### config.mk
export PLATFORM = asap7
export DESIGN_NAME = arduino_move_rx
export DESIGN_NICKNAME = d
export VERILOG_FILES = /design/src/rtl/connect4_pkg.sv /design/src/rtl/arduino_move_rx_uart.sv /design/src/rtl/arduino_move_rx.sv
export SDC_FILE = /design/constraint.sdc
export NUM_CORES = 1
export LEC_CHECK = 0
export BUFFER_PORTS_ARGS = -buffer_cell BUFx2_ASAP7_75t_R
export CORE_UTILIZATION = 35
export CORNER = WC
export DETAILED_ROUTE_END_ITERATION = 10
export GPL_TIMING_DRIVEN = 0
export PLACE_DENSITY = 0.59
export SLEW_MARGIN = 20
export SYNTH_ARGS = -nofsm -noshare
export SYNTH_HDL_FRONTEND = slang
export SYNTH_HIERARCHICAL = 1
export SYNTH_MINIMUM_KEEP_SIZE = 0
export SYNTH_SLANG_ARGS = --single-unit
### constraint.sdc
# times in ps, capacitances in fF
create_clock -name clk -period 1100 [get_ports clk]
set_input_delay 55 -clock clk [delete_from_list [all_inputs] [get_ports clk]]
set_output_delay 55 -clock clk [all_outputs]
set_load 5 [all_outputs]
### src/rtl/connect4_pkg.sv
// Shared Connect-4 types and constants for the move path between the Arduino
// link and the game FSM.
package connect4_pkg;

  localparam int NUM_COLS = 7;

  typedef logic [2:0] col_t;

  localparam byte ASCII_COL0 = 8'h30;

  typedef enum logic [1:0] {
    RX_IDLE,
    RX_START,
    RX_DATA,
    RX_STOP
  } rx_state_e;

endpackage

### src/rtl/arduino_move_rx_uart.sv
// 8N1 UART receiver: 2-FF synchroniser, start-edge detect, mid-bit sampling.
// Emits a one-cycle byte_valid_o or frame_err_o pulse per completed frame.
module uart_rx_8n1
  import connect4_pkg::*;
#(
  parameter int CLKS_PER_BIT = 5208
) (
  input  logic       clk_i,
  input  logic       rst_i,
  input  logic       rx_i,
  output logic       byte_valid_o,
  output logic [7:0] data_o,
  output logic       frame_err_o,
  output logic       busy_o
);

  localparam int CNT_W = (CLKS_PER_BIT > 1) ? $clog2(CLKS_PER_BIT) : 1;
  localparam logic [CNT_W-1:0] CNT_LAST = CNT_W'(CLKS_PER_BIT - 1);
  localparam logic [CNT_W-1:0] CNT_HALF = CNT_W'(CLKS_PER_BIT / 2 - 1);

  rx_state_e        state_q, state_d;
  logic [CNT_W-1:0] cnt_q, cnt_d;
  logic [2:0]       bit_idx_q, bit_idx_d;
  logic [7:0]       shift_q, shift_d;
  logic [1:0]       sync_q;
  logic             rx_prev_q;
  logic             byte_valid_q, byte_valid_d;
  logic             frame_err_q, frame_err_d;
  logic             rx_s;

  assign rx_s = sync_q[1];

  // Synchroniser and edge-history flops preset high so reset looks like an idle line.
  always_ff @(posedge clk_i or posedge rst_i) begin
    if (rst_i) begin
      sync_q       <= 2'b11;
      rx_prev_q    <= 1'b1;
      state_q      <= RX_IDLE;
      cnt_q        <= '0;
      bit_idx_q    <= '0;
      shift_q      <= '0;
      byte_valid_q <= 1'b0;
      frame_err_q  <= 1'b0;
    end else begin
      sync_q       <= {sync_q[0], rx_i};
      rx_prev_q    <= rx_s;
      state_q      <= state_d;
      cnt_q        <= cnt_d;
      bit_idx_q    <= bit_idx_d;
      shift_q      <= shift_d;
      byte_valid_q <= byte_valid_d;
      frame_err_q  <= frame_err_d;
    end
  end

  always_comb begin
    state_d      = state_q;
    cnt_d        = cnt_q + 1'b1;
    bit_idx_d    = bit_idx_q;
    shift_d      = shift_q;
    byte_valid_d = 1'b0;
    frame_err_d  = 1'b0;
    unique case (state_q)
      RX_IDLE: begin
        cnt_d = '0;
        if (rx_prev_q && !rx_s) begin
          state_d   = RX_START;
          bit_idx_d = '0;
        end
      end
      RX_START: begin
        if (cnt_q == CNT_HALF) begin
          cnt_d   = '0;
          state_d = rx_s ? RX_IDLE : RX_DATA;
        end
      end
      RX_DATA: begin
        if (cnt_q == CNT_LAST) begin
          cnt_d     = '0;
          shift_d   = {rx_s, shift_q[7:1]};
          bit_idx_d = bit_idx_q + 3'd1;
          if (bit_idx_q == 3'd7) state_d = RX_STOP;
        end
      end
      RX_STOP: begin
        if (cnt_q == CNT_LAST) begin
          cnt_d        = '0;
          state_d      = RX_IDLE;
          byte_valid_d = rx_s;
          frame_err_d  = !rx_s;
        end
      end
      default: state_d = RX_IDLE;
    endcase
  end

  assign byte_valid_o = byte_valid_q;
  assign frame_err_o  = frame_err_q;
  assign data_o       = shift_q;
  assign busy_o       = (state_q != RX_IDLE);

endmodule

### src/rtl/arduino_move_rx.sv
// Player-2 move receiver: ASCII column digits from the Arduino UART become
// moves held in a one-entry valid/ready buffer; bad traffic is flagged and dropped.
module arduino_move_rx
  import connect4_pkg::col_t;
  import connect4_pkg::ASCII_COL0;
#(
  parameter int CLK_FREQ = 50_000_000,
  parameter int BAUD     = 9600,
  parameter int NUM_COLS = connect4_pkg::NUM_COLS
) (
  input  logic       clk,
  input  logic       rst,
  input  logic       arduino_rx,
  input  logic       accept_en,
  input  logic       col_ready,
  output logic       col_valid,
  output logic [2:0] col_index,
  output logic       frame_err,
  output logic       bad_char,
  output logic       overrun,
  output logic       rx_busy
);

  localparam int         CLKS_PER_BIT = CLK_FREQ / BAUD;
  localparam logic [7:0] COL0         = 8'(ASCII_COL0);
  localparam logic [7:0] NCOLS        = 8'(NUM_COLS);

  logic       byte_valid;
  logic [7:0] rx_data;
  logic [7:0] offset;
  logic       legal;

  logic col_valid_q, col_valid_d;
  col_t col_index_q, col_index_d;
  logic bad_char_q, bad_char_d;
  logic overrun_q, overrun_d;

  uart_rx_8n1 #(
    .CLKS_PER_BIT(CLKS_PER_BIT)
  ) u_uart (
    .clk_i       (clk),
    .rst_i       (rst),
    .rx_i        (arduino_rx),
    .byte_valid_o(byte_valid),
    .data_o      (rx_data),
    .frame_err_o (frame_err),
    .busy_o      (rx_busy)
  );

  assign offset = rx_data - COL0;
  assign legal  = (rx_data >= COL0) && (offset < NCOLS);

  always_ff @(posedge clk or posedge rst) begin
    if (rst) begin
      col_valid_q <= 1'b0;
      col_index_q <= '0;
      bad_char_q  <= 1'b0;
      overrun_q   <= 1'b0;
    end else begin
      col_valid_q <= col_valid_d;
      col_index_q <= col_index_d;
      bad_char_q  <= bad_char_d;
      overrun_q   <= overrun_d;
    end
  end

  // Decode sees the buffer as it was this cycle, so a same-cycle consume still overruns.
  always_comb begin
    col_valid_d = col_valid_q;
    col_index_d = col_index_q;
    bad_char_d  = 1'b0;
    overrun_d   = 1'b0;
    if (col_valid_q && (col_ready || !accept_en)) col_valid_d = 1'b0;
    if (byte_valid) begin
      if (!legal) begin
        bad_char_d = 1'b1;
      end else if (accept_en) begin
        if (col_valid_q) begin
          overrun_d = 1'b1;
        end else begin
          col_valid_d = 1'b1;
          col_index_d = col_t'(offset[2:0]);
        end
      end
    end
  end

  assign col_valid = col_valid_q;
  assign col_index = col_index_q;
  assign bad_char  = bad_char_q;
  assign overrun   = overrun_q;

endmodule

==> results of run 1 <==
==> path summary, 6_finish.rpt <==
path	start	endpoint	slack, ps	cells after the start
hold / removal	accept_en	overrun	14	3
hold reg to reg	u_uart/sync_q[0]	u_uart/sync_q[1]	68	1
max in group asynchronous	rst	u_uart/cnt_q[8]	928	7
setup reg to reg	u_uart/cnt_q[0]	u_uart/cnt_q[12]	640	5
setup / recovery	u_uart/cnt_q[0]	u_uart/cnt_q[12]	640	5
min in group asynchronous	rst	col_valid	26	4
==> stage by stage <==
stage               hold WS, ps  worst slack, ps   util
finish                     13.8              640  0.442
global route               4.65              625  0.442
CTS                        11.2              635  0.442
detailed placement         62.2              647  0.427
global placement           62.2              645  0.422
floorplan                  36.1              669      -
==> worst max-delay path: cells and delay by family, from the launching register on <==
family | cells | cell delay (ps)
flip-flops | 1 | 133
XOR/XNOR | 1 | 24
AND/OR/NAND/NOR | 4 | 277
==> placed cells by master (no fill, tap or decap), drive strengths merged <==
cell type   n
OR4         2
OR3         6
NOR3        2
NAND3       2
INV        37
AND4        6
AND3       19
AO21        7
NAND2      21
AO221       1
XNOR2       1
OR5         1
DFFASRHQN  37
AO32        1
XOR2        1
BUF        30
OA211       1
OA21       12
AND5        2
NOR2        5
OAI21       2
TIEHI      37
AND2        5
OR2         4
==> routing by layer <==
| metal | track usage | vias to the layer above |
|---|---|---|
| M1 | - | 664 |
| M2 | 0.109 | 955 |
| M3 | 0.0933 | 55 |
| M4 | 0.0184 | 13 |
| M5 | 0.0143 | 0 |
| M6 | 0 | 0 |
| M7 | 0 | - |
==> registers in the layout (all words and copies together) (netlist names) <==
signal               cells
bad_char                 1
u_uart/rx_prev_q         1
overrun                  1
u_uart/state_q           2
col_valid                1
col_index                3
u_uart/bit_idx_q         3
u_uart/cnt_q            13
u_uart/sync_q            2
u_uart/data_o            8
u_uart/byte_valid_o      1
u_uart/frame_err_o       1
==> what timing repair did <==
| item | in CTS | in global routing |
|---|---|---|
| setup endpoints to repair | 0 | 0 |
| hold buffers | 6 | 0 |
| endpoints found under the hold margin | 12 | 0 |
==> power breakdown <==
part | switching (mW) | internal (mW) | total [mW]
sequential | 0.00615 | 0.0265 | 0.0327
combinational | 0.00592 | 0.00852 | 0.0147
clock | 0.0114 | 0.00487 | 0.0163
==> final cells by class <==
| cell class | count | area [sq um] |
|---|---|---|
| Buffer | 5 | 0.452 |
| Timing Repair Buffer | 20 | 1.66 |
| Inverter | 34 | 1.50 |
| Multi-Input combinational cell | 101 | 10.1 |
| Tap cell | 62 | 1.81 |
| Tie cell | 37 | 1.62 |
| Clock buffer | 5 | 0.365 |
| Sequential cell | 37 | 14.0 |
| Clock inverter | 3 | 0.262 |
| Fill cell | 370 | 40.1 |
==> kinds of logic after synthesis <==
family          synth area share
flops                      0.537
compound gates            0.0937
xor+xnor                  0.0128
simple gates               0.279
buf+inv                   0.0742
other cells              0.00335
==> impl_metrics.toml, run 1 <==
[route]
detail_route.iter0.violations = 47
route.detailed.drc = 0
detailroute.wirelength.m4_microns = 23
routed_length_on_m2_microns = 168
detail_route.vias_per_cell = 5.55
maxUsedRoutingLayer = "M5"
dr_wl_m3_microns = 193
postRouteWirelength_microns = 399
post_drt_wl_per_cell_microns = 1.31
detail_route.first_pass.iterations = 2
detailroute.via_count = 1687
ant_nets = 0

[die]
io_pins = 13
fp.dieW_microns = 10.6
std_cell_rows = 31
initial_utilization = 0.364
floorplan.die_area_sq_um = 113
floorplan.core_area_sq_um = 71.9
chipHeight_microns = 10.6

[power]
post-layout-total-power_uw = 63.7
power.ir.vdd_worst_v = 0.000721
leakage_nw = 308
power.density_cell_area_nw_per_um2 = 2000

[timing]
fin_tns_setup_ps = 0
hold_violations = 0
layout_worst_path_cycle_share = 0.419
unrepaired_setup_endpoints_after_global_routing = "no"
post-route-min-period_ps = 460
fmaxAchievable_ghz = 2.17
final-setup-viol-count = 0
drv_slew = 0
slew-limit-headroom = 0.705
clock_skew_ps = 11.8
worst_slew_pin_tran_ps = 94.5

[clock_network]
cts.sinks = 37
numCtsBuffers = 5
cts_resized = 0
depth_of_the_cts_h_tree = 2
ctsRootBufferMaster = "BUFx2_ASAP7_75t_R"
worst_setup_hold_path_clk_slew_ps = 66
cts_tree = "built"
postCtsSetupBuffers = 0
max-clock-path-buffers = 2
clk_latency_ps = 84

[synth]
synth_top_area_cell = "DFFASRHQNx1_ASAP7_75t_R"
asyncSetResetFlopFracSynth = 1.00
postSynth.topFlopCell = "DFFASRHQNx1_ASAP7_75t_R"
syn-instance-count = 179
yosysTopAreaCellShare = 0.537
synth_cell_type_count = 29
ys_top_cells_by_area = "DFFASRHQNx1_ASAP7_75t_R, NAND2x1_ASAP7_75t_R, AND3x1_ASAP7_75t_R"
yosys_warnings = 33
synth_area_per_cell_sq_um = 0.146
synth.top_cells.by_count = "DFFASRHQNx1_ASAP7_75t_R, INVx1_ASAP7_75t_R, NAND2x1_ASAP7_75t_R"
yosys.cell_count.top_type = "DFFASRHQNx1_ASAP7_75t_R"
synth-seq-cells = 37
post_synth_instance_area_sq_um = 26.1
synth-seq-area-share = 0.537

[grt]
grt_pass1_vias = 1554
first_pass_grt_wire_length_microns = 695
overflow = 0
largest_net_degree_at_the_start_of_global_routing = 17
total_routing_usage_reported_by_global_routing = 0.0480

[run_status]
result_of_the_run = "finished, final reports clean"

[layout]
final_nets = 246
layoutNonFillerInstCount = 304
drive_above_1_share = 0.244
syn2layout_area_growth_pct = 21.6
diodes = 0
layout.cell_area.non_filler_sq_um = 31.8

[critical_path]
cp_cell_sequence = "OR5x1 -> OR4x1 -> OR3x1 -> XNOR2x1 -> AND2x4"
crit_path_top_delay_cell = "DFFASRHQNx1_ASAP7_75t_R"
path_class = "register to register"
cp_slowest_stage_delay_ps = 133
critical_path_fanout_max = 6
cp_data_arrival_time_ps = 514
worstSetupEndpointType = "register"
worstPathRequired_ps = 1154
start_kind = "register"

[worst_hold_path]
worstHoldPathType = "primary input to register"

[placed_design]
port-buffer-count = 12
hpwlAfterDp_microns = 295
post_dp_cell_area_sq_um = 30.7
dpl.cell_count = 290
gp_congestion = 0.517

[job]
drv_cap = 0
(Power assumes the default switching activity.)
==> inputs of run 2 (changes only) <==
--- a/config.mk
+++ b/config.mk
@@ -10,7 +10,7 @@
 export CORNER = WC
 export DETAILED_ROUTE_END_ITERATION = 10
 export GPL_TIMING_DRIVEN = 0
-export PLACE_DENSITY = 0.59
+export PLACE_DENSITY = 0.61
 export SLEW_MARGIN = 20
 export SYNTH_ARGS = -nofsm -noshare
 export SYNTH_HDL_FRONTEND = slang
==> constraint.sdc (replaced) <==
# times in ps, capacitances in fF
create_clock -name clk -period 390 [get_ports clk]
set_input_delay 19.5 -clock clk [delete_from_list [all_inputs] [get_ports clk]]
set_output_delay 19.5 -clock clk [all_outputs]
set_load 5 [all_outputs]
==> impl_metrics.toml, run 2 (synthesized netlist as in run 1, its figures left out) <==
[clock_network]
max-clock-path-buffers = 2
numCtsBuffers = 5
worst_setup_hold_path_clk_slew_ps = 51
cts_tree = "built"
clk_latency_ps = 77
ctsRootBufferMaster = "BUFx2_ASAP7_75t_R"
cts.sinks = 37
depth_of_the_cts_h_tree = 2

[route]
detail_route.iter0.violations = 27
ant_nets = 0
route.detailed.drc = 0
routed_length_on_m2_microns = 184
detail_route.vias_per_cell = 5.40
detailroute.wirelength.m4_microns = 25
postRouteWirelength_microns = 437
detail_route.first_pass.iterations = 3
dr_wl_m3_microns = 220
post_drt_wl_per_cell_microns = 1.32
detailroute.via_count = 1794

[power]
power.sequential.fraction = 0.407
power.density_cell_area_nw_per_um2 = 5890
clock_power_share = 0.221
leakage_nw = 379
power.share.combinational = 0.372
power.share.switching = 0.335
switchingPower_uw = 68.9
int_pwr_uw = 137
power.ir.vdd_worst_v = 0.00176
post-layout-total-power_uw = 206

[placed_design]
gp_congestion = 0.529
hpwlAfterDp_microns = 301
placement.setup.worst_slack_ps = -56.5
port-buffer-count = 12
post_dp_cell_area_sq_um = 30.8

[die]
chipHeight_microns = 10.6
io_pins = 13
floorplan.core_area_sq_um = 71.9
fp.dieW_microns = 10.6
floorplan.die_area_sq_um = 113
std_cell_rows = 31
initial_utilization = 0.364

[critical_path]
critical_path_fanout_max = 4
r2r_end = "u_uart/cnt_q[12]"
worstSetupEndpointType = "register"
crit_path_top_delay_cell = "DFFASRHQNx1_ASAP7_75t_R"
path_class = "register to register"
r2r_slack_ps = -26
cp_slowest_stage_delay_ps = 119
regToRegStartpoint = "u_uart/cnt_q[3]"
cp_cell_sequence = "OR5x1 -> OR4x1 -> OR3x1 -> XNOR2x1 -> AND2x4"
start_kind = "register"
reg2regPathDepth = 5
cp_data_arrival_time_ps = 473
worstPathRequired_ps = 447

[layout]
syn2layout_area_growth_pct = 33.9
layout_commonest_cell = "BUFx2_ASAP7_75t_R"
mostFrequentLayoutCells = "BUFx2_ASAP7_75t_R, DFFASRHQNx1_ASAP7_75t_R, TIEHIx1_ASAP7_75t_R"
max_reg_flops = 13
drive_above_1_share = 0.341
final_nets = 275
top_register = "u_uart/cnt_q"
layout.cell_area.non_filler_sq_um = 35.0
diodes = 0

[job]
drv_cap = 0

[grt]
first_pass_grt_wire_length_microns = 737
total_routing_usage_reported_by_global_routing = 0.0510
largest_net_degree_at_the_start_of_global_routing = 16
overflow = 0
grt_pass1_vias = 1671

[timing]
fin_tns_setup_ps = -277
layout_worst_path_cycle_share = 1.07
fin_ws_ps = -26.3
final-setup-viol-count = 24
post-route-min-period_ps = 416
worst_slew_pin_tran_ps = 92.6
drv_slew = 0
hold_violations = 0
slew-limit-headroom = 0.710
fmaxAchievable_ghz = 2.40
unrepaired_setup_endpoints_after_global_routing = "yes"
clock_skew_ps = 8.84

[run_status]
failed_checks = "setup timing"
result_of_the_run = "complete, but fails checks"

[worst_hold_path]
worstHoldPathType = "primary input to async pin"
==> run 2: metrics by stage <==
step                utilization  instances  hold WS, ps
floorplan                     -        214        0.643
finish                    0.487        332         4.74
global placement          0.423        288         26.3
detailed placement        0.428        290         26.5
global route              0.487        332         1.81
CTS                       0.485        331         4.61
==> run 2: repair_timing <==
item / CTS / global route
endpoints found under the hold margin: 25 / 0
setup endpoints to repair: 24 / 27
hold buffers: 9 / 0
setup buffers: 23 / 1
gates resized for setup: 21 / 1
gates cloned: 3 / 0
pin swaps: 15 / 2
==> run 2: worst max path at each step <==
stage / slack [ps] / cells after the start / endpoint / startpoint
after global routing: -35 / 5 / u_uart/cnt_q[12] / u_uart/cnt_q[3]
after global placement: -56 / 5 / u_uart/cnt_q[12] / u_uart/cnt_q[0]
after CTS: -26 / 5 / u_uart/cnt_q[12] / u_uart/cnt_q[3]
after floorplan: -36 / 5 / u_uart/cnt_q[12] / u_uart/cnt_q[0]
final: -26 / 5 / u_uart/cnt_q[12] / u_uart/cnt_q[3]
after detailed placement: -56 / 5 / u_uart/cnt_q[12] / u_uart/cnt_q[0]
==> run 2: cell type report <==
cell class,count,area [sq um]
Buffer,4,0.452
Clock buffer,7,0.612
Fill cell,376,36.9
Inverter,34,1.50
Multi-Input combinational cell,101,10.8
Sequential cell,37,14.0
Tap cell,62,1.81
Tie cell,37,1.62
Timing Repair Buffer,50,4.21
==> run 2: per-layer routing <==
| metal | GRT usage | part of all wire | vias to the layer above |
|---|---|---|---|
| M1 | - | - | 719 |
| M2 | 0.113 | 0.42 | 1014 |
| M3 | 0.103 | 0.50 | 53 |
| M4 | 0.0198 | 0.057 | 8 |
| M5 | 0.0128 | 0.016 | 0 |
| M6 | 0 | 0 | 0 |
| M7 | 0 | 0 | - |
==> run 2: power by group through the flow <==
stage	clock (mW)	combinational (mW)	sequential, mW
6_report	0.0455	0.0766	0.0839
2_1_floorplan	0	0.0359	0.0919
5_1_grt	0.0486	0.0797	0.0847
3_3_place_gp	0	0.0385	0.0944
4_1_cts	0.0461	0.0745	0.0836
3_5_place_dp	0	0.0401	0.0945
==> run 2: critical path: cells and delay by family, from the launching register on <==
family        cells  cell delay [ps]
simple gates      4              252
xor+xnor          1               24
flops             1              119
==> inputs of run 3 (changes only) <==
--- a/config.mk
+++ b/config.mk
@@ -5,12 +5,12 @@
 export SDC_FILE = /design/constraint.sdc
 export NUM_CORES = 1
 export LEC_CHECK = 0
-export BUFFER_PORTS_ARGS = -buffer_cell BUFx2_ASAP7_75t_R
 export CORE_UTILIZATION = 35
 export CORNER = WC
 export DETAILED_ROUTE_END_ITERATION = 10
+export DONT_BUFFER_PORTS = 1
 export GPL_TIMING_DRIVEN = 0
-export PLACE_DENSITY = 0.61
+export PLACE_DENSITY = 0.59
 export SLEW_MARGIN = 20
 export SYNTH_ARGS = -nofsm -noshare
 export SYNTH_HDL_FRONTEND = slang
==> impl_metrics.toml, run 3 (synthesized netlist as in run 1, its figures left out) <==
[placed_design]
dpl.cell_count = 278
port-buffer-count = 0
placement.setup.worst_slack_ps = -56.2
gp_congestion = 0.558
post_dp_cell_area_sq_um = 29.9
hpwlAfterDp_microns = 289

[critical_path]
worstPathRequired_ps = 443
path_class = "register to register"
cp_slowest_stage_delay_ps = 119
worstSetupEndpointType = "register"
cp_cell_sequence = "OR5x1 -> OR4x1 -> OR3x1 -> XNOR2x1 -> AND2x4"
start_kind = "register"
critical_path_fanout_max = 4
cp_data_arrival_time_ps = 481
crit_path_top_delay_cell = "DFFASRHQNx1_ASAP7_75t_R"

[timing]
fmaxAchievable_ghz = 2.33
fin_tns_setup_ps = -286
final-setup-viol-count = 19
worst_slew_pin_tran_ps = 104
fin_ws_ps = -38.4
clock_skew_ps = 7.83
drv_slew = 0
post-route-min-period_ps = 428
layout_worst_path_cycle_share = 1.10
unrepaired_setup_endpoints_after_global_routing = "yes"
slew-limit-headroom = 0.674
hold_violations = 0

[worst_hold_path]
worstHoldPathType = "primary input to register"

[power]
power.ir.vdd_worst_v = 0.00226
power.density_cell_area_nw_per_um2 = 6110
leakage_nw = 364

[layout]
layout_commonest_cell = "BUFx2_ASAP7_75t_R"
syn2layout_area_growth_pct = 31.1
max_reg_flops = 13
final_nets = 268
final_util = 0.477
fillers = 370
diodes = 0
layout.cell_area.non_filler_sq_um = 34.3
top_register = "u_uart/cnt_q"
layoutNonFillerInstCount = 326
drive_above_1_share = 0.318
mostFrequentLayoutCells = "BUFx2_ASAP7_75t_R, DFFASRHQNx1_ASAP7_75t_R, TIEHIx1_ASAP7_75t_R"

[run_status]
result_of_the_run = "complete, but fails checks"
failed_checks = "setup timing"

[job]
drv_cap = 0

[route]
route.detailed.drc = 0
postRouteWirelength_microns = 427
detailroute.via_count = 1768
ant_nets = 0
detail_route.vias_per_cell = 5.42
detail_route.first_pass.iterations = 2
detail_route.iter0.violations = 49
post_drt_wl_per_cell_microns = 1.31

[die]
chipHeight_microns = 10.6
floorplan.die_area_sq_um = 113
floorplan.core_area_sq_um = 71.9
initial_utilization = 0.364
std_cell_rows = 31
io_pins = 13
fp.dieW_microns = 10.6

[grt]
largest_net_degree_at_the_start_of_global_routing = 17
first_pass_grt_wire_length_microns = 693
grt_pass1_vias = 1552
overflow = 0
total_routing_usage_reported_by_global_routing = 0.0477

[clock_network]
ctsRootBufferMaster = "BUFx2_ASAP7_75t_R"
depth_of_the_cts_h_tree = 2
clk_latency_ps = 79
cts.sinks = 37
numCtsBuffers = 5
cts_tree = "built"
worst_setup_hold_path_clk_slew_ps = 54
max-clock-path-buffers = 2
[run 3: worst paths after layout]
path	from	end	slack [ps]	cells past startpoint
max	u_uart/cnt_q[1]	u_uart/cnt_q[12]	-38	5
min	arduino_rx	u_uart/sync_q[0]	11	4
max reg2reg	u_uart/cnt_q[1]	u_uart/cnt_q[12]	-38	5
min reg2reg	u_uart/sync_q[0]	u_uart/sync_q[1]	67	1
max in group asynchronous	rst	u_uart/sync_q[0]	241	7
min in group asynchronous	rst	bad_char	28	5
[run 3: area by class of cell]
| cell class | instances | area [sq um] | share of cell area |
|---|---|---|---|
| flip-flops and latches | 37 | 14.0 | 0.409 |
| multi-input cells | 101 | 10.3 | 0.302 |
| repair buffers | 42 | 3.41 | 0.0995 |
| well taps | 62 | 1.81 | 0.0527 |
| tie cells | 37 | 1.62 | 0.0472 |
| inverters | 34 | 1.50 | 0.0438 |
| clock buffers | 7 | 0.773 | 0.0225 |
| plain buffers | 5 | 0.714 | 0.0208 |
| clock inverters | 1 | 0.0875 | 0.00255 |
[run 3: per-layer routing]
| metal | GRT usage | up-vias | part of all wire | routed length (microns) |
|---|---|---|---|---|
| M4 | 0.0144 | 6 | 0.056 | 24 |
| M1 | - | 707 | - | - |
| M3 | 0.0908 | 55 | 0.49 | 210 |
| M7 | 0 | - | 0 | 0 |
| M5 | 0.0158 | 0 | 0.021 | 9 |
| M2 | 0.113 | 1000 | 0.43 | 183 |
| M6 | 0 | 0 | 0 | 0 |
[run 3: metrics by stage]
step / hold WS [ps] / power [mW]
after floorplan: 0.643 / 0.128
after global placement: 0.724 / 0.132
after CTS: 7.56 / 0.205
after global routing: 3.78 / 0.218
final: 10.9 / 0.209
after detailed placement: 0.725 / 0.134
[run 3: timing repair]
item	CTS	global route
endpoints found under the setup margin	24	21
setup buffers	12	11
hold buffers	15	0
pin swaps	3	8
hold endpoints to repair	43	0
cloned	0	2
gates resized for setup	0	12
[run 3: critical path, delay by kind of cell, from the launching register on]
family	cells	cell delay, ps
flip-flops	1	119
XOR/XNOR	1	23
AND/OR/NAND/NOR	4	259
[run 3: power breakdown]
group / switching, mW / leakage, nW / internal, mW / total, mW
combinational: 0.0290 / 274 / 0.0370 / 0.0663
sequential: 0.0103 / 75.2 / 0.0748 / 0.0852
clock: 0.0297 / 14.6 / 0.0282 / 0.0579
total: 0.0690 / 364 / 0.140 / 0.209
